**config.mk**
```make
export PLATFORM = ihp-sg13g2
export DESIGN_NAME = mbist_march_y_ctrl_flat
export DESIGN_NICKNAME = d
export VERILOG_FILES = /design/src/rtl/mbist_march_y_ctrl_if.sv /design/src/rtl/mbist_march_y_ctrl.sv /design/src/flat_wrapper.sv
export SDC_FILE = /design/constraint.sdc
export NUM_CORES = 1
export LEC_CHECK = 0
export ABC_AREA = 1
export ABC_CLOCK_PERIOD_IN_PS = 2800
export BUFFER_PORTS_ARGS = -buffer_cell sg13g2_buf_2
export CAP_MARGIN = 20
export CELL_PAD_IN_SITES_DETAIL_PLACEMENT = 0
export CELL_PAD_IN_SITES_GLOBAL_PLACEMENT = 1
export CORE_AREA = 18 18 126 129
export DETAILED_ROUTE_END_ITERATION = 10
export DIE_AREA = 0 0 144 147
export PLACE_DENSITY_LB_ADDON = 0.1
export SETUP_SLACK_MARGIN = 0.3
export SLEW_MARGIN = 5
export SYNTH_ARGS = -nofsm -noshare
export SYNTH_HDL_FRONTEND = slang
export SYNTH_SLANG_ARGS = --single-unit
```
**constraint.sdc**
```tcl
create_clock -name clk -period 2.8 [get_ports clk]
set_input_delay 0.56 -clock clk [delete_from_list [all_inputs] [get_ports clk]]
set_output_delay 0.56 -clock clk [all_outputs]
set_load 0.02 [all_outputs]
```
**src/rtl/mbist_march_y_ctrl_if.sv**
```systemverilog
`timescale 1ns/1ps
// Memory-side bus of the March Y BIST controller: address, strobes and data to a single-port SRAM.
// Latency: none, this is wiring only; read data returns RD_LAT cycles after the read strobe.
// Backpressure: none, the SRAM accepts one op every cycle.
interface mbist_march_y_ctrl_if #(
    parameter int DW = 8,
    parameter int AW = 4
);
    logic [AW-1:0] mem_addr;
    logic          mem_we;
    logic          mem_re;
    logic [DW-1:0] mem_wdata;
    logic [DW-1:0] mem_rdata;

    // Controller side drives the op, memory side returns read data.
    modport master (
        output mem_addr,
        output mem_we,
        output mem_re,
        output mem_wdata,
        input  mem_rdata
    );

    modport slave (
        input  mem_addr,
        input  mem_we,
        input  mem_re,
        input  mem_wdata,
        output mem_rdata
    );
endinterface

```
**src/rtl/mbist_march_y_ctrl.sv**
```systemverilog
`timescale 1ns/1ps
// March Y memory BIST: runs w0 / up(r0,w1,r1) / down(r1,w0,r0) / r0 against a sync SRAM, logs first fail.
// Latency: first op one cycle after start; done 8*2^AW + RD_LAT + 1 cycles after start.
// Backpressure: none; start is ignored while busy, stop_on_fail drains outstanding reads early.
module mbist_march_y_ctrl #(
    parameter int             DW     = 8,
    parameter int             AW     = 4,
    parameter int             RD_LAT = 1,
    parameter logic [DW-1:0]  BG     = {DW{1'b0}},
    parameter int             CNTW   = 8
) (
    input  logic                clk,
    input  logic                rst,
    input  logic                start,
    input  logic                stop_on_fail,
    mbist_march_y_ctrl_if.master mem,
    output logic                busy,
    output logic                done,
    output logic                pass,
    output logic [1:0]          element,
    output logic [AW-1:0]       fail_addr,
    output logic [DW-1:0]       fail_exp,
    output logic [DW-1:0]       fail_act,
    output logic [CNTW-1:0]     fail_cnt
);

    typedef enum logic [2:0] {
        S_IDLE,
        S_M0,
        S_M1,
        S_M2,
        S_M3,
        S_DRAIN,
        S_DONE
    } state_t;

    localparam logic [AW-1:0] ADDR_MAX   = '1;
    localparam logic [1:0]    DRAIN_LAST = 2'(RD_LAT - 1);

    state_t        state_q, nxt_state;
    logic [AW-1:0] addr_q, nxt_addr;
    logic [1:0]    op_q, nxt_op;
    logic [1:0]    drain_q, nxt_drain;
    logic          stop_q;
    logic          start_acc;

    // Op decode for the next cycle; nxt_one selects ~BG instead of BG.
    logic          nxt_we, nxt_re, nxt_one;
    logic [DW-1:0] nxt_pat;
    logic [1:0]    nxt_element;

    // Registered memory op and the expected data travelling with a read.
    logic          we_q, re_q;
    logic [DW-1:0] wdata_q, rexp_q;

    // Compare pipe: stage RD_LAT-1 lines up with the returning read data.
    logic          pipe_vld  [RD_LAT];
    logic [AW-1:0] pipe_addr [RD_LAT];
    logic [DW-1:0] pipe_exp  [RD_LAT];
    logic          cmp_vld, mismatch;
    logic          fail_seen;

    assign start_acc = start && (state_q == S_IDLE || state_q == S_DONE);
    assign cmp_vld   = pipe_vld[RD_LAT-1];
    assign mismatch  = cmp_vld && (mem.mem_rdata != pipe_exp[RD_LAT-1]);

    assign mem.mem_addr  = addr_q;
    assign mem.mem_we    = we_q;
    assign mem.mem_re    = re_q;
    assign mem.mem_wdata = wdata_q;

    // Next state: walk elements and addresses, cut to DRAIN on a fail when stopping is enabled.
    always_comb begin
        nxt_state = state_q;
        nxt_addr  = addr_q;
        nxt_op    = op_q;
        nxt_drain = '0;
        case (state_q)
            S_IDLE, S_DONE: begin
                if (start) begin
                    nxt_state = S_M0;
                    nxt_addr  = '0;
                    nxt_op    = '0;
                end
            end
            S_M0: begin
                if (addr_q == ADDR_MAX) begin
                    nxt_state = S_M1;
                    nxt_addr  = '0;
                end else begin
                    nxt_addr = addr_q + AW'(1);
                end
            end
            S_M1: begin
                if (op_q == 2'd2) begin
                    nxt_op = '0;
                    if (addr_q == ADDR_MAX) begin
                        nxt_state = S_M2;
                        nxt_addr  = ADDR_MAX;
                    end else begin
                        nxt_addr = addr_q + AW'(1);
                    end
                end else begin
                    nxt_op = op_q + 2'd1;
                end
            end
            S_M2: begin
                if (op_q == 2'd2) begin
                    nxt_op = '0;
                    if (addr_q == '0) begin
                        nxt_state = S_M3;
                        nxt_addr  = '0;
                    end else begin
                        nxt_addr = addr_q - AW'(1);
                    end
                end else begin
                    nxt_op = op_q + 2'd1;
                end
            end
            S_M3: begin
                if (addr_q == ADDR_MAX) begin
                    nxt_state = S_DRAIN;
                end else begin
                    nxt_addr = addr_q + AW'(1);
                end
            end
            S_DRAIN: begin
                if (drain_q == DRAIN_LAST) begin
                    nxt_state = S_DONE;
                end else begin
                    nxt_drain = drain_q + 2'd1;
                end
            end
            default: nxt_state = S_IDLE;
        endcase
        if (stop_q && mismatch && (state_q inside {S_M0, S_M1, S_M2, S_M3})) begin
            nxt_state = S_DRAIN;
            nxt_addr  = addr_q;
            nxt_op    = op_q;
            nxt_drain = '0;
        end
    end

    // Decode the op that the next state will issue, plus the element number to report.
    always_comb begin
        nxt_we      = 1'b0;
        nxt_re      = 1'b0;
        nxt_one     = 1'b0;
        nxt_element = element;
        case (nxt_state)
            S_IDLE: nxt_element = 2'd0;
            S_M0: begin
                nxt_we      = 1'b1;
                nxt_element = 2'd0;
            end
            S_M1: begin
                nxt_element = 2'd1;
                nxt_we      = (nxt_op == 2'd1);
                nxt_re      = (nxt_op != 2'd1);
                nxt_one     = (nxt_op != 2'd0);
            end
            S_M2: begin
                nxt_element = 2'd2;
                nxt_we      = (nxt_op == 2'd1);
                nxt_re      = (nxt_op != 2'd1);
                nxt_one     = (nxt_op == 2'd0);
            end
            S_M3: begin
                nxt_re      = 1'b1;
                nxt_element = 2'd3;
            end
            default: ;
        endcase
        nxt_pat = nxt_one ? ~BG : BG;
    end

    // State register; stop_on_fail is latched only when a run is accepted.
    always_ff @(posedge clk or posedge rst) begin
        if (rst) begin
            state_q <= S_IDLE;
            addr_q  <= '0;
            op_q    <= '0;
            drain_q <= '0;
            stop_q  <= 1'b0;
        end else begin
            state_q <= nxt_state;
            addr_q  <= nxt_addr;
            op_q    <= nxt_op;
            drain_q <= nxt_drain;
            if (start_acc) begin
                stop_q <= stop_on_fail;
            end
        end
    end

    // Registered memory strobes and status; pass folds in a fail seen on the final compare edge.
    always_ff @(posedge clk or posedge rst) begin
        if (rst) begin
            we_q    <= 1'b0;
            re_q    <= 1'b0;
            wdata_q <= '0;
            rexp_q  <= '0;
            busy    <= 1'b0;
            done    <= 1'b0;
            pass    <= 1'b0;
            element <= 2'd0;
        end else begin
            we_q    <= nxt_we;
            re_q    <= nxt_re;
            if (nxt_we) begin
                wdata_q <= nxt_pat;
            end
            if (nxt_re) begin
                rexp_q <= nxt_pat;
            end
            busy    <= nxt_state inside {S_M0, S_M1, S_M2, S_M3, S_DRAIN};
            done    <= (nxt_state == S_DONE);
            pass    <= (nxt_state == S_DONE) && !(fail_seen || mismatch);
            element <= nxt_element;
        end
    end

    // Shift each issued read's address and expected data toward the compare stage.
    always_ff @(posedge clk or posedge rst) begin
        if (rst) begin
            for (int i = 0; i < RD_LAT; i++) begin
                pipe_vld[i]  <= 1'b0;
                pipe_addr[i] <= '0;
                pipe_exp[i]  <= '0;
            end
        end else begin
            pipe_vld[0]  <= re_q;
            pipe_addr[0] <= addr_q;
            pipe_exp[0]  <= rexp_q;
            for (int i = 1; i < RD_LAT; i++) begin
                pipe_vld[i]  <= pipe_vld[i-1];
                pipe_addr[i] <= pipe_addr[i-1];
                pipe_exp[i]  <= pipe_exp[i-1];
            end
        end
    end

    // Fail log: count every mismatch (saturating), capture details of the first one only.
    always_ff @(posedge clk or posedge rst) begin
        if (rst) begin
            fail_seen <= 1'b0;
            fail_cnt  <= '0;
            fail_addr <= '0;
            fail_exp  <= '0;
            fail_act  <= '0;
        end else if (start_acc) begin
            fail_seen <= 1'b0;
            fail_cnt  <= '0;
            fail_addr <= '0;
            fail_exp  <= '0;
            fail_act  <= '0;
        end else if (mismatch) begin
            if (fail_cnt != '1) begin
                fail_cnt <= fail_cnt + CNTW'(1);
            end
            if (!fail_seen) begin
                fail_seen <= 1'b1;
                fail_addr <= pipe_addr[RD_LAT-1];
                fail_exp  <= pipe_exp[RD_LAT-1];
                fail_act  <= mem.mem_rdata;
            end
        end
    end

endmodule

```
**src/flat_wrapper.sv**
```systemverilog
// flat-port wrapper written by rule: the top's interface ports become plain ports
module mbist_march_y_ctrl_flat 
#(
    parameter int             DW     = 8,
    parameter int             AW     = 4,
    parameter int             RD_LAT = 1,
    parameter logic [DW-1:0]  BG     = {DW{1'b0}},
    parameter int             CNTW   = 8
)
  (clk, rst, start, stop_on_fail, busy, done, pass, element, fail_addr, fail_exp, fail_act, fail_cnt, mem_mem_addr, mem_mem_we, mem_mem_re, mem_mem_wdata, mem_mem_rdata);
  mbist_march_y_ctrl_if #(.DW(DW), .AW(AW)) mem_i ();
  input  logic clk;
  input  logic rst;
  input  logic start;
  input  logic stop_on_fail;
  output logic busy;
  output logic done;
  output logic pass;
  output logic [1:0] element;
  output logic [AW-1:0] fail_addr;
  output logic [DW-1:0] fail_exp;
  output logic [DW-1:0] fail_act;
  output logic [CNTW-1:0] fail_cnt;
  output wire logic [$bits(mem_i.mem_addr)-1:0] mem_mem_addr;
  output wire logic [$bits(mem_i.mem_we)-1:0] mem_mem_we;
  output wire logic [$bits(mem_i.mem_re)-1:0] mem_mem_re;
  output wire logic [$bits(mem_i.mem_wdata)-1:0] mem_mem_wdata;
  input wire logic [$bits(mem_i.mem_rdata)-1:0] mem_mem_rdata;
  assign mem_mem_addr = mem_i.mem_addr;
  assign mem_mem_we = mem_i.mem_we;
  assign mem_mem_re = mem_i.mem_re;
  assign mem_mem_wdata = mem_i.mem_wdata;
  assign mem_i.mem_rdata = mem_mem_rdata;
  mbist_march_y_ctrl #(.DW(DW), .AW(AW), .RD_LAT(RD_LAT), .BG(BG), .CNTW(CNTW)) u_core (.clk(clk), .rst(rst), .start(start), .stop_on_fail(stop_on_fail), .mem(mem_i), .busy(busy), .done(done), .pass(pass), .element(element), .fail_addr(fail_addr), .fail_exp(fail_exp), .fail_act(fail_act), .fail_cnt(fail_cnt));
endmodule
```
# [Yosys cells after proc, flatten, opt, wreduce, memory -nomap -nowiden]
# Cells that the tools add are included.
[classes] addsub=5 n_mul=0 div_mod_pow=0 magnitude_cmp=0 eq_ne=23 n_shift=0 muxes=44 bitwise=1 reduce_logical=27
[op_table] operator="8-bit 2-to-1 mux" count=10
[op_table] operator="4-bit 2-to-1 mux" count=10
[op_table] operator="3-bit 2-to-1 mux" count=9
[op_table] operator="4-bit case mux with 5 select lines" count=1
[op_table] operator="3-bit == test, second input constant" count=6
[op_table] operator="3-bit case mux with 6 select lines" count=1
[op_table] operator="3-bit by 2-bit == test with 1-bit output, second input constant" count=4
[op_table] operator="2-bit 2-to-1 mux" count=6
[op_table] operator="5-bit nonzero test" count=2
[op_table] operator="8-bit by 1-bit adder with 8-bit output, second input constant" count=1
[op_table] operator="2-bit by 1-bit != test with 1-bit output, second input constant" count=4
[op_table] operator="8-bit != test" count=1
[op_table] operator="8-bit != test, second input constant" count=1
[op_table] operator="2-bit case mux with 4 select lines" count=1
[op_table] operator="4-bit nonzero test" count=2
[op_table] operator="2-bit OR reduction" count=4
[op_table] operator="3-bit by 1-bit == test with 1-bit output, second input constant" count=2
[op_table] operator="3-bit logical NOT" count=2
[op_table] operator="1-bit case mux with 2 select lines" count=3
[op_table] operator="6-bit AND reduction" count=1
[op_table] operator="2-bit nonzero test" count=3
[op_table] operator="1-bit logical AND" count=5
[op_table] operator="2-bit by 1-bit adder with 2-bit output, second input constant" count=2
[op_table] operator="4-bit by 1-bit adder with 4-bit output, second input constant" count=1
[op_table] operator="13 further kinds" count=18
[totals] regBits=77 latch_bits=0 ramBits=0 mem_bits_ro=0 word_cells=121 mem_count=0

# [Depth between registers and ports, before layout]
# Gate-level depths: netlist of the first run.
[logic_depth] word_depth=8 ltp_mapped=16 ltp_nobuf=16

# [Worst setup path after synthesis of the first run]
# No wires, ideal clock.
[synth_timing] path_type="input to register" start="in mem_mem_rdata[6]" end="reg u_core.wdata_q[6] (netlist: u_core.mem.mem_wdata[6])" setup_ns=0.119 arrival_time_ns=1.350 required_ns=2.681 slack_ns=1.331 path_stages=11 cell_sequence="nor2_1 > nor2b_1 > nand2_1 > nor2b_2 > nand2_2 > nand2_2 > nor2_2 > nand3_1 > nand2_1 > nand2_1 > nand2_1"
[synth_between] elab_chain_cells=8 elab_cells_between_ends=16 cone_classes="5 x eq/ne; 5 x mux; 6 x reduce/logical"
[synth_lines] item="start, declared" line="flat_wrapper.sv:28" source="input wire logic [$bits(mem_i.mem_rdata)-1:0] mem_mem_rdata;"
[synth_lines] item="8-bit != test *" line="mbist_march_y_ctrl.sv:65" source="assign mismatch = cmp_vld && (mem.mem_rdata != pipe_exp[RD_LAT-1]);"
[synth_lines] item="1-bit logical AND *" line="mbist_march_y_ctrl.sv:65"
[synth_lines] item="1-bit logical AND * (2 in a row)" line="mbist_march_y_ctrl.sv:136" source="if (stop_q && mismatch && (state_q inside {S_M0, S_M1, S_M2, S_M3})) begin"
[synth_lines] item="3-bit 2-to-1 mux *" line="mbist_march_y_ctrl.sv:136"
[synth_lines] item="named net u_core.nxt_state[2]" line="mbist_march_y_ctrl.sv:40" source="state_t state_q, nxt_state;"
[synth_lines] item="3-bit by 2-bit == test with 1-bit output" line="mbist_march_y_ctrl.sv:150" source="case (nxt_state)"
[synth_lines] item="2-bit OR reduction (no line)"
[synth_lines] item="1-bit case mux with 2 select lines *" line="mbist_march_y_ctrl.sv:150"
[synth_lines] item="named net u_core.nxt_we" line="mbist_march_y_ctrl.sv:48" source="logic nxt_we, nxt_re, nxt_one;"
[synth_lines] item="end signal, assigned" line="mbist_march_y_ctrl.sv:211" source="wdata_q <= nxt_pat;"
[synth_lines] item="end, declared" line="mbist_march_y_ctrl.sv:54" source="logic [DW-1:0] wdata_q, rexp_q;"
# Mark *: on every way through the listed nets, which the timed path passes. The rest lies on a longest branch.
# A chain may end at the register's enable or synchronous reset.

# [Worst setup path in the final report of the first run]
[layout_timing] start="in mem_mem_rdata[5]" end="reg u_core.fail_addr[3]"
[layout_between] elab_chain_cells=4
[layout_lines] item="8-bit != test" line="mbist_march_y_ctrl.sv:65"
[layout_lines] item="1-bit logical AND" line="mbist_march_y_ctrl.sv:65"
[layout_lines] item="2-bit nonzero test (no line)"
[layout_lines] item="2-bit AND reduction (no line)"
[layout_lines] item="end signal, assigned" line="mbist_march_y_ctrl.sv:263" source="fail_addr <= pipe_addr[RD_LAT-1];"
[layout_lines] item="end, declared" line="mbist_march_y_ctrl.sv:21" source="output logic [AW-1:0] fail_addr,"
# No other way between the ends.

==> out/summary.md, run 1 <==
Data on the critical path is required at its endpoint by 2.90 ns. The path class of the lowest-slack min-delay path is flip-flop to flip-flop. The final antenna diode count was 0.

For the final weighted congestion of routability-driven global placement, the log shows 0.546. The slowest cell on the critical path was sg13g2_buf_1. The register bit total from synthesis works out to 49. Subtracting the final worst setup slack from the clock period gives 1.50 ns.

The number of hold buffers added after CTS was 0. The routed layout has 2,080 vias. The tools report the final setup skew as 0.00692 ns. TritonCTS built the clock tree. The number of nets in the layout is 383. Setup repair after global routing left no endpoint under its margin. The logs give 44.0% for the post-route core utilization and 0 for the remaining global-route overflow.

Dividing the synthesized area by the synthesized cell count gives 14.7 µm². The max-fanout violation count is 0, and the Metal4 routed wirelength is 35 µm. The tree built by TritonCTS fans out to 49 sinks.

Wires add up to 8.30 mm. Counting along the longest clock path gives a buffer depth of 2. The tools report the hold violation total from the final report as 0. VDD sags by at most 7150 µV. The tools report the type of element capturing the critical path as a flip-flop. After detailed routing, the average wire length per cell comes to 22.1 µm.

The design area was 5180 µm². For this run, design rule violations remaining after detail routing come to 0. The number of buffers and inverters on the critical path is 2.

The number of global-route vias before repair is 2,281. The number of I/O port buffers was 58; the total of max-cap violations was 0. Entering global routing, the biggest net connects 9 pins.

The run finished with clean final reports. In this run the standard cell core region covers 11,800 µm². Across every metal layer, demand over resource in global routing totals 5.73%.

The count of nets left with antenna violations once routing finished came out at 0. For the number of slew-limit violations in the final report, the log shows 0. On the worst path, the slowest cell contributes a delay of 0.21 ns. The tools report the total setup buffers inserted after CTS as 0.

Walking the worst path, the cells encountered are buf_2 > nor2_2 > nand2_1 > nor2b_1 > nand2_1 > nor2b_2 > nand2b_1 > nor2_1 > buf_1 > nand2_1 > o21ai_1. For the final number of setup-violating endpoints, the log shows 0. Cell repeated most along the worst path: sg13g2_nand2_1. The fraction of the cycle the final worst path needs was 53.5%; the arrival time of data at the critical path endpoint was 1.60 ns. The run gives 9 as the number of buffers created by CTS.

The kind of cell with the highest combined delay along the critical path is simple AND/OR/NAND/NOR gates. Of the cells placed in the final design, the portion with a size suffix greater than 1 is 28.7%. By startpoint and endpoint, the worst setup path is classified as input port to flip-flop. The filler cells instantiated in the layout total 755.

The count of yosys warnings during synthesis was 1; the first-pass iteration count of the detailed router was 4. The die height is 147 µm, and the initial standard-cell utilization of the core is 38.4%. In this run the horizontal extent of the chip is 144 µm.

The maximum fanout along the worst path was 8; the fmax was 668 MHz. The total nets after synthesis was 319. At the later pin of the worst-skew pair, clock insertion delay measures 0.24 ns. In this run the power density over the cells is 495 nW/µm².

The first routing iteration left 55 violations. The floorplan die area was 21,200 µm²; the clock edge transition at the registers on the reported setup and hold paths was 0.05 ns. The H-tree was split into 3 levels. For this run, the register share of the synthesized area comes to 53.0%. The startpoint type of the worst setup path is an input port. After synthesis, the netlist uses 24 different library cells. The buffer type at the clock tree root was sg13g2_buf_4. The total negative slack was 0 ns; the actual slew at the worst max-slew pin was 0.242 ns.

The routed length on Metal2 is 4.12 mm, and the synthesis-to-layout area growth is 14.5%. The first global-routing pass estimated 13.8 mm of wire. The cell area that synthesis handed to floorplanning was 4530 µm². The analysis attributes to cell leakage a power of 0.431 µW. After technology mapping, the gate count stands at 307. Measured against its own limit, the worst slew margin works out to 90.4%.

Row generation in the floorplan step produced 29 rows. The initial antenna violation count is 0, and the via density per instance is 5.53. The placed instances occupy a cell area of 5020 µm². The top-level I/O count is 59, and the routed length on Metal3 is 4.15 mm. The flow inserted 0 tap cells. The worst hold margin is 0.218 ns.

Summed over all nets, the half-perimeter wirelength after detailed placement is 6.48 mm. The number of gates resized after CTS was 0.
==> worst reg2reg max path: stages, from the launching register on <==
cell and delay (ns):
sg13g2_dfrbpq_1 0.26, sg13g2_inv_2 0.07, sg13g2_a21oi_1 0.09, sg13g2_a21oi_1 0.07, sg13g2_nand2_2 0.13, sg13g2_inv_1 0.17, sg13g2_nor2_1 0.22, sg13g2_buf_1 0.22
sg13g2_nand2_1 0.08, sg13g2_o21ai_1 0.05
==> cells in the final DEF, fill, tap and decap left out <==
cell / n
sg13g2_nor2_2: 14
sg13g2_dfrbpq_1: 49
sg13g2_nor3_2: 3
sg13g2_nor2b_2: 1
sg13g2_inv_1: 45
sg13g2_a21oi_2: 1
sg13g2_a21oi_1: 17
sg13g2_nor3_1: 8
sg13g2_nand3_1: 11
sg13g2_buf_4: 9
sg13g2_a22oi_1: 3
sg13g2_nand3b_1: 1
sg13g2_nand2b_1: 4
sg13g2_xnor2_1: 2
sg13g2_mux2_1: 1
sg13g2_o21ai_1: 25
sg13g2_buf_1: 11
sg13g2_inv_2: 8
sg13g2_and2_1: 1
sg13g2_nand2_1: 58
sg13g2_nand2_2: 14
sg13g2_buf_2: 58
sg13g2_a21o_1: 1
sg13g2_nor2b_1: 7
sg13g2_nor2_1: 24
==> flip-flops by register name (all words and copies together), names as in the netlist <==
register and flops:
u_core.mem.mem_re 1, u_core.mem.mem_addr 4, u_core.stop_q 1, u_core.done 1
u_core.rexp_q 1, u_core.mem.mem_we 1, u_core.drain_q 2, u_core.pipe_exp 1
u_core.element 2, u_core.pass 1, u_core.state_q 3, u_core.fail_cnt 8
u_core.cmp_vld 1, u_core.fail_seen 1, u_core.fail_act 8, u_core.busy 1
u_core.fail_exp 1, u_core.mem.mem_wdata 1, u_core.op_q 2, u_core.fail_addr 4
u_core.pipe_addr 4
==> cell usage after synthesis, drive strengths merged <==
master / count / area, µm²
a22oi: 3 / 32.5
nand3: 11 / 99.8
nand3b: 1 / 12.7
xnor2: 2 / 29.0
inv: 46 / 265
nor2b: 8 / 76.2
nor2: 38 / 327
a21oi: 18 / 169
a21o: 1 / 12.7
nor3: 11 / 122
buf: 16 / 118
o21ai: 25 / 227
mux2: 1 / 18.1
nand2: 72 / 573
dfrbpq: 49 / 2400
and2: 1 / 9.07
nand2b: 4 / 36.3
==> final timing paths <==
check / startpoint / endpoint / slack [ns] / cells past startpoint
max: mem_mem_rdata[5] / u_core.fail_addr[3] / 1.30 / 11
min: u_core.rexp_q[6] / u_core.pipe_exp[6] / 0.22 / 0
max reg2reg: u_core.state_q[2] / u_core.fail_addr[3] / 1.31 / 9
min reg2reg: u_core.rexp_q[6] / u_core.pipe_exp[6] / 0.22 / 0
max in group asynchronous: rst / u_core.fail_act[7] / 1.54 / 4
min in group asynchronous: rst / u_core.mem.mem_addr[3] / 0.71 / 2
==> stage by stage <==
step | cells | power, µW | setup slack [ns]
final | 376 | 2570 | 1.30
after global routing | 376 | 2750 | 1.10
after CTS | 376 | 2590 | 1.29
after detailed placement | 360 | 2300 | 1.04
after global placement | 360 | 2300 | 1.01
after floorplan | 307 | 2010 | 1.18
==> kinds of logic after synthesis <==
logic type / count (synthesis) / synth area share, %
xor+xnor: 2 / 0.641
mux: 1 / 0.401
flops: 49 / 53.0
compound gates: 47 / 9.74
simple gates: 146 / 27.7
buf+inv: 62 / 8.46
==> where the power goes <==
group          total, µW  internal (µW)  switching (µW)
sequential          1320           1240            85.0
combinational        950            333             617
clock                292            126             166
total               2570           1700             867
==> per-layer routing <==
metal	global-route usage, %	part of all wire, %	up-vias
Metal1	-	-	1127
Metal2	13.8	50	945
Metal3	9.67	50	8
Metal4	0	0.42	0
Metal5	0	0	-
==> layout make-up <==
type	instances	area (µm²)	area share [%]
sequential	49	2400	46.3
multi-input combinational	196	1740	33.6
timing repair buffer	69	606	11.7
inverter	46	265	5.11
clock buffer	9	131	2.52
clock inverter	7	38.1	0.735
Power figures use the tool's default switching activity.
==> run 2, diff against run 1 <==
--- a/config.mk
+++ b/config.mk
@@ -6,14 +6,14 @@
 export NUM_CORES = 1
 export LEC_CHECK = 0
 export ABC_AREA = 1
-export ABC_CLOCK_PERIOD_IN_PS = 2800
+export ABC_CLOCK_PERIOD_IN_PS = 1250
 export BUFFER_PORTS_ARGS = -buffer_cell sg13g2_buf_2
 export CAP_MARGIN = 20
 export CELL_PAD_IN_SITES_DETAIL_PLACEMENT = 0
 export CELL_PAD_IN_SITES_GLOBAL_PLACEMENT = 1
-export CORE_AREA = 18 18 126 129
+export CORE_AREA = 18 18 129 132
 export DETAILED_ROUTE_END_ITERATION = 10
-export DIE_AREA = 0 0 144 147
+export DIE_AREA = 0 0 147 150
 export PLACE_DENSITY_LB_ADDON = 0.1
 export SETUP_SLACK_MARGIN = 0.3
 export SLEW_MARGIN = 5
==> constraint.sdc (replaced) <==
create_clock -name clk -period 1.25 [get_ports clk]
set_input_delay 0.25 -clock clk [delete_from_list [all_inputs] [get_ports clk]]
set_output_delay 0.25 -clock clk [all_outputs]
set_load 0.02 [all_outputs]
==> run 2 against run 1 <==
Net effect: the flow now finishes with violations (setup timing); routed wire length grew 21%; clock skew grew 0.00090 ns; final cell count grew 32%; flip-flop and latch count is the same; via count grew 17%; final area grew 31%; die area grew 4.2%; setup slack lost 1.4 ns; largest cell class unchanged; clock power grew 130%; first-iteration DRC count grew 84%; sequential share of layout area shrank 11 points; critical endpoint is now u_core.rexp_q[6]; critical path type is now flip-flop to flip-flop.
==> out/summary.md, run 2 (synthesized netlist as in run 1, its figures left out) <==
The number of buffer and inverter instances along the worst setup path was 4 (was 2). Setup repair after global routing could not meet its margin everywhere. The power density over the cells is 1090 nW/µm² (was 495 nW/µm²), and the worst-case setup margin in the final layout is -0.0525 ns (was 1.30 ns). The aggregate global-route resource usage was 6.20% (was 5.73%). The logs give 101 (was 55) for the number of DRC violations after detailed-routing iteration 0 and 0.00781 ns (was 0.00692 ns) for the final setup skew. The number of nets in the layout was 503 (was 383). The tools report the number of buffers inserted by hold repair at cts as 0 (unchanged).

Cell-by-cell listing of the critical path: nand2_2 > inv_2 > nand2_2 > nor2_2 > inv_2 > nand2_2 > nand2_2 > nor2_2 > nand2_2 > buf_2 > nor2_2 > inv_2 > nor2_2 > nand2_2 > nand2_2 > nand2_1 > nand2_1 (was buf_2 > nor2_2 > nand2_1 > nor2b_1 > nand2_1 > nor2b_2 > nand2b_1 > nor2_1 > buf_1 > nand2_1 > o21ai_1). For the core outline area, the log shows 12,100 µm² (was 11,800 µm²). The checks that failed: setup timing. The tools report the type of element capturing the critical path as a flip-flop (unchanged). Hold path startpoint: stop_on_fail (was u_core.rexp_q[6]).

The instance count on the critical path is 17 (was 11). The total negative slack was -0.314 ns (was 0 ns). The insertion delay of the later-clocked pin in the worst-skew pair was 0.24 ns (about the same); the floorplan die area was 22,100 µm² (was 21,200 µm²). The H-tree depth is 3 (unchanged).

TritonCTS built the clock tree. The tools report the launch instance of the worst register-to-register path as u_core.mem.mem_addr[1] (was u_core.state_q[2]). The routed wirelength normalized by instance count works out to 20.2 µm (was 22.1 µm).

The worst path required time was 1.37 ns (was 2.90 ns); the final weighted congestion of routability-driven global placement was 0.461 (was 0.546). The via density per instance came out at 4.92 (was 5.53). The flow ran to the end, but the final reports show violations.

The global routing Metal3 resource utilization was 9.48% (was 9.67%); the peak supply drop was 17,800 µV (was 7150 µV). The number of buffers on the longest clock path was 2 (unchanged); the count of inserted tapcells was 0 (unchanged). End of the worst register-to-register path: u_core.rexp_q[6] (was u_core.fail_addr[3]). The routing layer with the top usage in global route is Metal2 (unchanged). The largest delay contributor family on the critical path was simple AND/OR/NAND/NOR gates (unchanged). Cell repeated most along the worst path: sg13g2_nand2_2 (was sg13g2_nand2_1). The timing endpoint of the critical path is u_core.rexp_q[6] (was u_core.fail_addr[3]). The initial antenna violation count came out at 0 (unchanged). The max-fanout violation count came out at 0 (unchanged).

Highest cell delay on the worst timing path: 0.21 ns (about the same). The run gives 10.0 mm (was 8.30 mm) as the sum of routed wire length over all layers. The actual slew at the worst max-slew pin was 0.245 ns (was 0.242 ns); the number of global-route vias before repair was 2,544 (was 2,281). The tools report the remaining number of nets flagged by the antenna check after routing as 0 (unchanged). The path class of the lowest-slack min-delay path was input port to flip-flop (was flip-flop to flip-flop).

Wire length of the first global-routing pass: 15.4 mm (was 13.8 mm). The buffer type at the clock tree root is sg13g2_buf_4 (unchanged). The number of slew-limit violations in the final report is 0 (unchanged). The worst path uses 104% of the clock period. Cell depth of the worst flop-to-flop path: 17 (was 9). The worst slew margin relative to its limit was 90.2% (was 90.4%); the remaining global-route overflow was 0 (unchanged). The tools report the total of max-cap violations as 0 (unchanged).

The number of I/O port buffers was 58 (unchanged); the die boundary width was 147 µm (was 144 µm). The total placed instance area is 5650 µm² (was 5020 µm²), and the number of design rule violations left after detail routing is 0 (unchanged). The slowest cell on the critical path was sg13g2_dfrbpq_2 (was sg13g2_buf_1). The minimum clock period came out at 1.30 ns.

Cell leakage power: 0.374 µW (was 0.431 µW). For the initial standard-cell utilization of the core, the log shows 37.4% (was 38.4%). The startpoint type of the worst setup path was a flip-flop (was an input port). Final number of setup-violating endpoints: 10 (was 0). The fmax is 768 MHz, and the total number of vias is 2,439 (was 2,080). Clock edge transition at the registers on the reported setup and hold paths: 0.05 ns (about the same). The number of clock sinks is 49 (unchanged). First-pass iteration count of the detailed router: 4 (unchanged).

The logs give 0 (unchanged) for the final antenna diode count and 16.2% (was 13.8%) for the global routing Metal2 resource utilization. The path type of the worst setup path was flip-flop to flip-flop (was input port to flip-flop). Maximum fanout along the worst path: 4 (was 8).

The start point of the critical path was u_core.mem.mem_addr[1] (was mem_mem_rdata[5]). Die height: 150 µm (was 147 µm). The pin count of the biggest net entering global routing is 9 (unchanged), and the setup slack of the worst register-to-register path is -0.05 ns (was 1.31 ns). The top-level I/O count came out at 59 (unchanged). The number of cells traversed by the worst hold path came out at 3 (was 0).

Largest registers: u_core.fail_act x8, u_core.fail_cnt x8 (unchanged). Global-route Metal4 utilization: 0% (unchanged). Most common library cell in the layout ignoring fill and taps: sg13g2_buf_1. Most frequent cells in the layout: 98 x sg13g2_buf_1, 71 x sg13g2_buf_2, 51 x sg13g2_nand2_2, 39 x sg13g2_inv_1, 38 x sg13g2_dfrbpq_1 (was 58 x sg13g2_nand2_1, 58 x sg13g2_buf_2, 49 x sg13g2_dfrbpq_1, 45 x sg13g2_inv_1, 25 x sg13g2_o21ai_1). The number of core rows is 29 (unchanged), and the synthesis-to-layout area growth is 49.5% (was 14.5%). Post-DP HPWL: 7.26 mm (was 6.48 mm). The tools report the arrival time of data at the critical path endpoint as 1.42 ns (was 1.60 ns). Hold violation total from the final report: 0 (unchanged).

For the number of buffers created by CTS, the log shows 9 (unchanged). The run gives 6770 µm² (was 5180 µm²) as the design area. Share of cells above drive strength 1: 45.4% (was 28.7%).
==> run 2: cell types whose count changed in the layout (fill, tap and decap cells not counted), sizes merged <==
cell	before	now
buf	78	198
==> run 2: routing by layer <==
layer   wire length (µm)  share of wire [%]
Metal2              5690                 57
Metal4                97               0.97
Metal3              4230                 42
Metal5                 0                  0
==> run 2: worst min-delay path by stage <==
stage	end	slack, ns
2_1_floorplan	u_core.pipe_exp[6]	0.19
3_3_place_gp	u_core.cmp_vld	0.20
3_5_place_dp	u_core.cmp_vld	0.20
4_1_cts	u_core.stop_q	0.19
5_1_grt	u_core.stop_q	0.18
6_report	u_core.stop_q	0.18
==> run 2: worst reg2reg max path: stages, from the launching register on <==
cell and delay (ns):
sg13g2_dfrbpq_2 0.21, sg13g2_nand2_2 0.06, sg13g2_inv_2 0.04, sg13g2_nand2_2 0.06, sg13g2_nor2_2 0.10, sg13g2_inv_2 0.05
sg13g2_nand2_2 0.03, sg13g2_nand2_2 0.05, sg13g2_nor2_2 0.05, sg13g2_nand2_2 0.08, sg13g2_buf_2 0.10, sg13g2_nor2_2 0.07
sg13g2_inv_2 0.04, sg13g2_nor2_2 0.06, sg13g2_nand2_2 0.05, sg13g2_nand2_2 0.04, sg13g2_nand2_1 0.05, sg13g2_nand2_1 0.03
==> run 2: stage by stage <==
| step | cells | total power, µW | util (%) | setup slack, ns | hold WS, ns |
|---|---|---|---|---|---|
| final | 496 | 7380 | 55.9 | -0.0525 | 0.183 |
| after global routing | 496 | 7840 | 55.9 | -0.164 | 0.176 |
| after CTS | 486 | 7110 | 53.6 | -0.0349 | 0.186 |
| after detailed placement | 429 | 5660 | 46.7 | -0.112 | 0.201 |
| after global placement | 429 | 5640 | 46.7 | -0.116 | 0.201 |
| after floorplan | 307 | 4610 | - | 0.0593 | 0.193 |
==> run 2: timing repair <==
action                                  CTS  global route
gates resized for setup                  69            36
pin swaps                                30            22
setup buffers                            41            10
endpoints found under the setup margin   52            61
cloned                                    0             0
==> run 2: layout make-up <==
cell class	instances	area (µm²)
sequential	49	2420
clock inverter	7	38.1
timing repair buffer	189	1870
inverter	46	290
fill	715	5330
clock buffer	9	131
multi-input combinational	196	2020
==> run 2: power by group <==
group	internal (µW)	total (µW)	switching, µW
logic	1850	3750	1900
registers	2800	2970	172
clock network	283	664	380
==> run 3, diff against run 2 <==
--- a/config.mk
+++ b/config.mk
@@ -6,14 +6,14 @@
 export NUM_CORES = 1
 export LEC_CHECK = 0
 export ABC_AREA = 1
-export ABC_CLOCK_PERIOD_IN_PS = 1250
 export BUFFER_PORTS_ARGS = -buffer_cell sg13g2_buf_2
 export CAP_MARGIN = 20
 export CELL_PAD_IN_SITES_DETAIL_PLACEMENT = 0
 export CELL_PAD_IN_SITES_GLOBAL_PLACEMENT = 1
-export CORE_AREA = 18 18 129 132
+export CORE_AREA = 18 18 127 130
+export CTS_BUF_LIST = sg13g2_buf_4 sg13g2_buf_8
 export DETAILED_ROUTE_END_ITERATION = 10
-export DIE_AREA = 0 0 147 150
+export DIE_AREA = 0 0 145 148
 export PLACE_DENSITY_LB_ADDON = 0.1
 export SETUP_SLACK_MARGIN = 0.3
 export SLEW_MARGIN = 5
==> run 3 against run 2 <==
Net effect: the run still ends with setup timing unresolved; clock-buffer cell count stayed put; clock power is 3.3% lower; combinational power is 6.1% lower; sequential share of layout area is 0.55 points higher; largest cell class unchanged; non-clock buffer count is 4 lower; total power is 3.1% lower; setup slack worse by 0.0079 ns; maximum frequency is 0.60% lower; die area is 2.7% lower.
==> out/summary.md, run 3 (synthesized netlist as in run 1, its figures left out) <==
The H-tree depth is 3 (unchanged). The number of clock sinks came out at 49 (unchanged). The power density over the cells came out at 1070 nW/µm² (was 1090 nW/µm²).

The run gives 0 (unchanged) as the remaining number of nets flagged by the antenna check after routing. For the number of buffers created by CTS, the log shows 9 (unchanged). The run finished, with violations left. Number of cells traversed by the worst hold path: 3 (unchanged).

The setup slack of the worst register-to-register path was -0.06 ns (was -0.05 ns); the final setup skew was 0.00742 ns (was 0.00781 ns). The die boundary width was 145 µm (was 147 µm); the footprint of the multi-input gates was 1980 µm² (was 2020 µm²). The top-level I/O count came out at 59 (unchanged). Path class of the lowest-slack min-delay path: input port to flip-flop (unchanged).

The tools report the buffer type at the clock tree root as sg13g2_buf_4 (unchanged). The initial antenna violation count came out at 0 (unchanged). The wire length of the first global-routing pass was 15.0 mm (was 15.4 mm); the post-placement cell count was 433 (was 429). The run gives 0 (unchanged) as the hold violation total from the final report.

End of the worst register-to-register path: u_core.element[0] (was u_core.rexp_q[6]). The sum of routed wire length over all layers came out at 9.57 mm (was 10.0 mm). Minimum setup slack after placement: -0.151 ns (was -0.112 ns).

The end point of the most critical hold path is u_core.stop_q (unchanged). Minimum clock period: 1.31 ns (was 1.30 ns). The synthesis-to-layout area growth is 47.5% (was 49.5%). The tools report the type of element capturing the critical path as a flip-flop (unchanged). The tools report the final number of setup-violating endpoints as 7 (was 10). The max-fanout violation count is 0 (unchanged), and the share of cells above drive strength 1 is 42.5% (was 45.4%). The number of core rows is 29 (unchanged), and the number of nets in the layout is 499 (was 503).

Violations in the final reports: setup timing (unchanged). The count of inserted tapcells came out at 0 (unchanged). The die height was 148 µm (was 150 µm). The hold path startpoint was stop_on_fail (unchanged). Largest registers: u_core.fail_act x8, u_core.fail_cnt x8 (unchanged). For the final-layout fill cell count, the log shows 693 (was 715).

The startpoint type of the worst setup path is a flip-flop (unchanged). For the core outline area, the log shows 11,900 µm² (was 12,100 µm²). The number of buffers on the longest clock path came out at 2 (unchanged).

The logs give 7.15 mm (was 7.26 mm) for the post-DP HPWL and 12,300 µV (was 17,800 µV) for the peak supply drop. The cell depth of the worst flop-to-flop path was 14 (was 17); the fmax was 763 MHz (was 768 MHz). The launch instance of the worst register-to-register path is u_core.mem.mem_addr[1] (unchanged).

TritonCTS built the clock tree. The routed length on Metal3 is 4.13 mm (was 4.23 mm). The tools report the number of DRC violations after detailed-routing iteration 0 as 72 (was 101). Most frequent cells in the layout: 99 x sg13g2_buf_1, 66 x sg13g2_buf_2, 41 x sg13g2_inv_1, 41 x sg13g2_nand2_2, 36 x sg13g2_dfrbpq_1 (was 98 x sg13g2_buf_1, 71 x sg13g2_buf_2, 51 x sg13g2_nand2_2, 39 x sg13g2_inv_1, 38 x sg13g2_dfrbpq_1). The routed length on Metal2 came out at 5.38 mm (was 5.69 mm). The via density per instance was 4.88 (was 4.92); the number of buffers inserted by hold repair at cts was 0 (unchanged). The cell leakage power is 0.367 µW (was 0.374 µW).

The tools report the remaining global-route overflow as 0 (unchanged). The insertion delay of the later-clocked pin in the worst-skew pair is 0.24 ns (about the same), and the first-pass iteration count of the detailed router is 4 (unchanged). The pin count of the biggest net entering global routing is 9 (unchanged). The run gives 492 (was 496) as the count of placed standard cells in the final layout, fillers left out. The total number of vias came out at 2,400 (was 2,439).

The number of I/O port buffers was 58 (unchanged). Final weighted congestion of routability-driven global placement: 0.530 (was 0.461). The number of global-route vias before repair was 2,547 (was 2,544); the actual slew at the worst max-slew pin was 0.217 ns (was 0.245 ns). The Metal4 routed wirelength was 54 µm (was 97 µm); the fraction of the cycle the final worst path needs was 105% (was 104%). The worst path required time is 1.35 ns (was 1.37 ns), and the routed wirelength normalized by instance count is 19.4 µm (was 20.2 µm).

Most common library cell in the layout ignoring fill and taps: sg13g2_buf_1 (unchanged). The final antenna diode count came out at 0 (unchanged). Clock edge transition at the registers on the reported setup and hold paths: 0.05 ns (about the same). The number of design rule violations left after detail routing is 0 (unchanged), and the total of max-cap violations is 0 (unchanged).

The floorplan die area came out at 21,500 µm² (was 22,100 µm²). Worst-case setup margin in the final layout: -0.0604 ns (was -0.0525 ns). The path type of the worst setup path is flip-flop to flip-flop (unchanged).

For the arrival time of data at the critical path endpoint, the log shows 1.41 ns (was 1.42 ns). Setup repair after global routing could not meet its margin everywhere. The worst slew margin relative to its limit is 91.4% (was 90.2%). The run gives 2420 µm² (about the same) as the area occupied by registers.

The tools report the initial standard-cell utilization of the core as 38.1% (was 37.4%). For the aggregate global-route resource usage, the log shows 6.22% (was 6.20%). The number of slew-limit violations in the final report was 0 (unchanged); the maximum fanout along the worst path was 4 (unchanged).
run 3: per-layer routing:
layer / GRT usage (%) / up-vias / share of wire (%)
Metal3: 9.79 / 8 / 43
Metal2: 15.9 / 1033 / 56
Metal5: 0 / - / 0
Metal4: 0 / 0 / 0.56
Metal1: - / 1359 / -
run 3: repair_timing:
| item | in CTS | in global routing |
|---|---|---|
| resized for setup | 49 | 39 |
| endpoints found under the setup margin | 56 | 60 |
| pin swaps | 22 | 21 |
| setup buffers | 34 | 9 |
| endpoints found under the hold margin | 0 | 0 |
run 3: critical path, cell delays in order (launching register included):
cell             delay (ns)
sg13g2_dfrbpq_2        0.21
sg13g2_nand2_2         0.06
sg13g2_inv_2           0.04
sg13g2_nand2_2         0.05
sg13g2_nor2_2          0.09
sg13g2_inv_2           0.04
sg13g2_nand2_2         0.03
sg13g2_nand2_2         0.04
sg13g2_nor2_2          0.07
sg13g2_nand2_2         0.08
sg13g2_nor2_2          0.09
sg13g2_inv_2           0.05
sg13g2_o21ai_1         0.16
sg13g2_o21ai_1         0.11
sg13g2_o21ai_1         0.06
run 3: power breakdown:
part	switching, µW	internal, µW
Clock	360	282
Combinational	1810	1720
Sequential	182	2810
run 3: how the worst max path moves through the flow:
stage / cells after the start / end / start / slack [ns]
CTS: 14 / u_core.element[0] / u_core.mem.mem_addr[0] / -0.04
detailed placement: 13 / u_core.mem.mem_wdata[6] / mem_mem_rdata[1] / -0.15
finish: 14 / u_core.element[0] / u_core.mem.mem_addr[1] / -0.06
global placement: 11 / u_core.mem.mem_wdata[6] / mem_mem_rdata[2] / -0.12
global route: 14 / u_core.element[0] / u_core.mem.mem_addr[0] / -0.21
floorplan: 14 / u_core.element[1] / u_core.mem.mem_addr[0] / 0.06
run 3: layout make-up:
| class | instances | share of cell area (%) |
|---|---|---|
| timing repair buffer | 185 | 27.2 |
| clock inverter | 7 | 0.571 |
| inverter | 46 | 4.35 |
| multi-input combinational | 196 | 29.6 |
| clock buffer | 9 | 1.96 |
| sequential | 49 | 36.3 |
run 3: through the flow:
stage               setup TNS [ns]  total power (µW)  util (%)  hold slack, ns  area (µm²)
finish                      -0.228              7150      56.1           0.195        6680
global route                 -1.71              7630      56.1           0.169        6680
CTS                        -0.0963              6920      53.5           0.193        6360
detailed placement           -1.47              5680      47.8           0.203        5690
global placement             -1.24              5680      47.8           0.204        5690
floorplan                        0              4610         -           0.193        4640
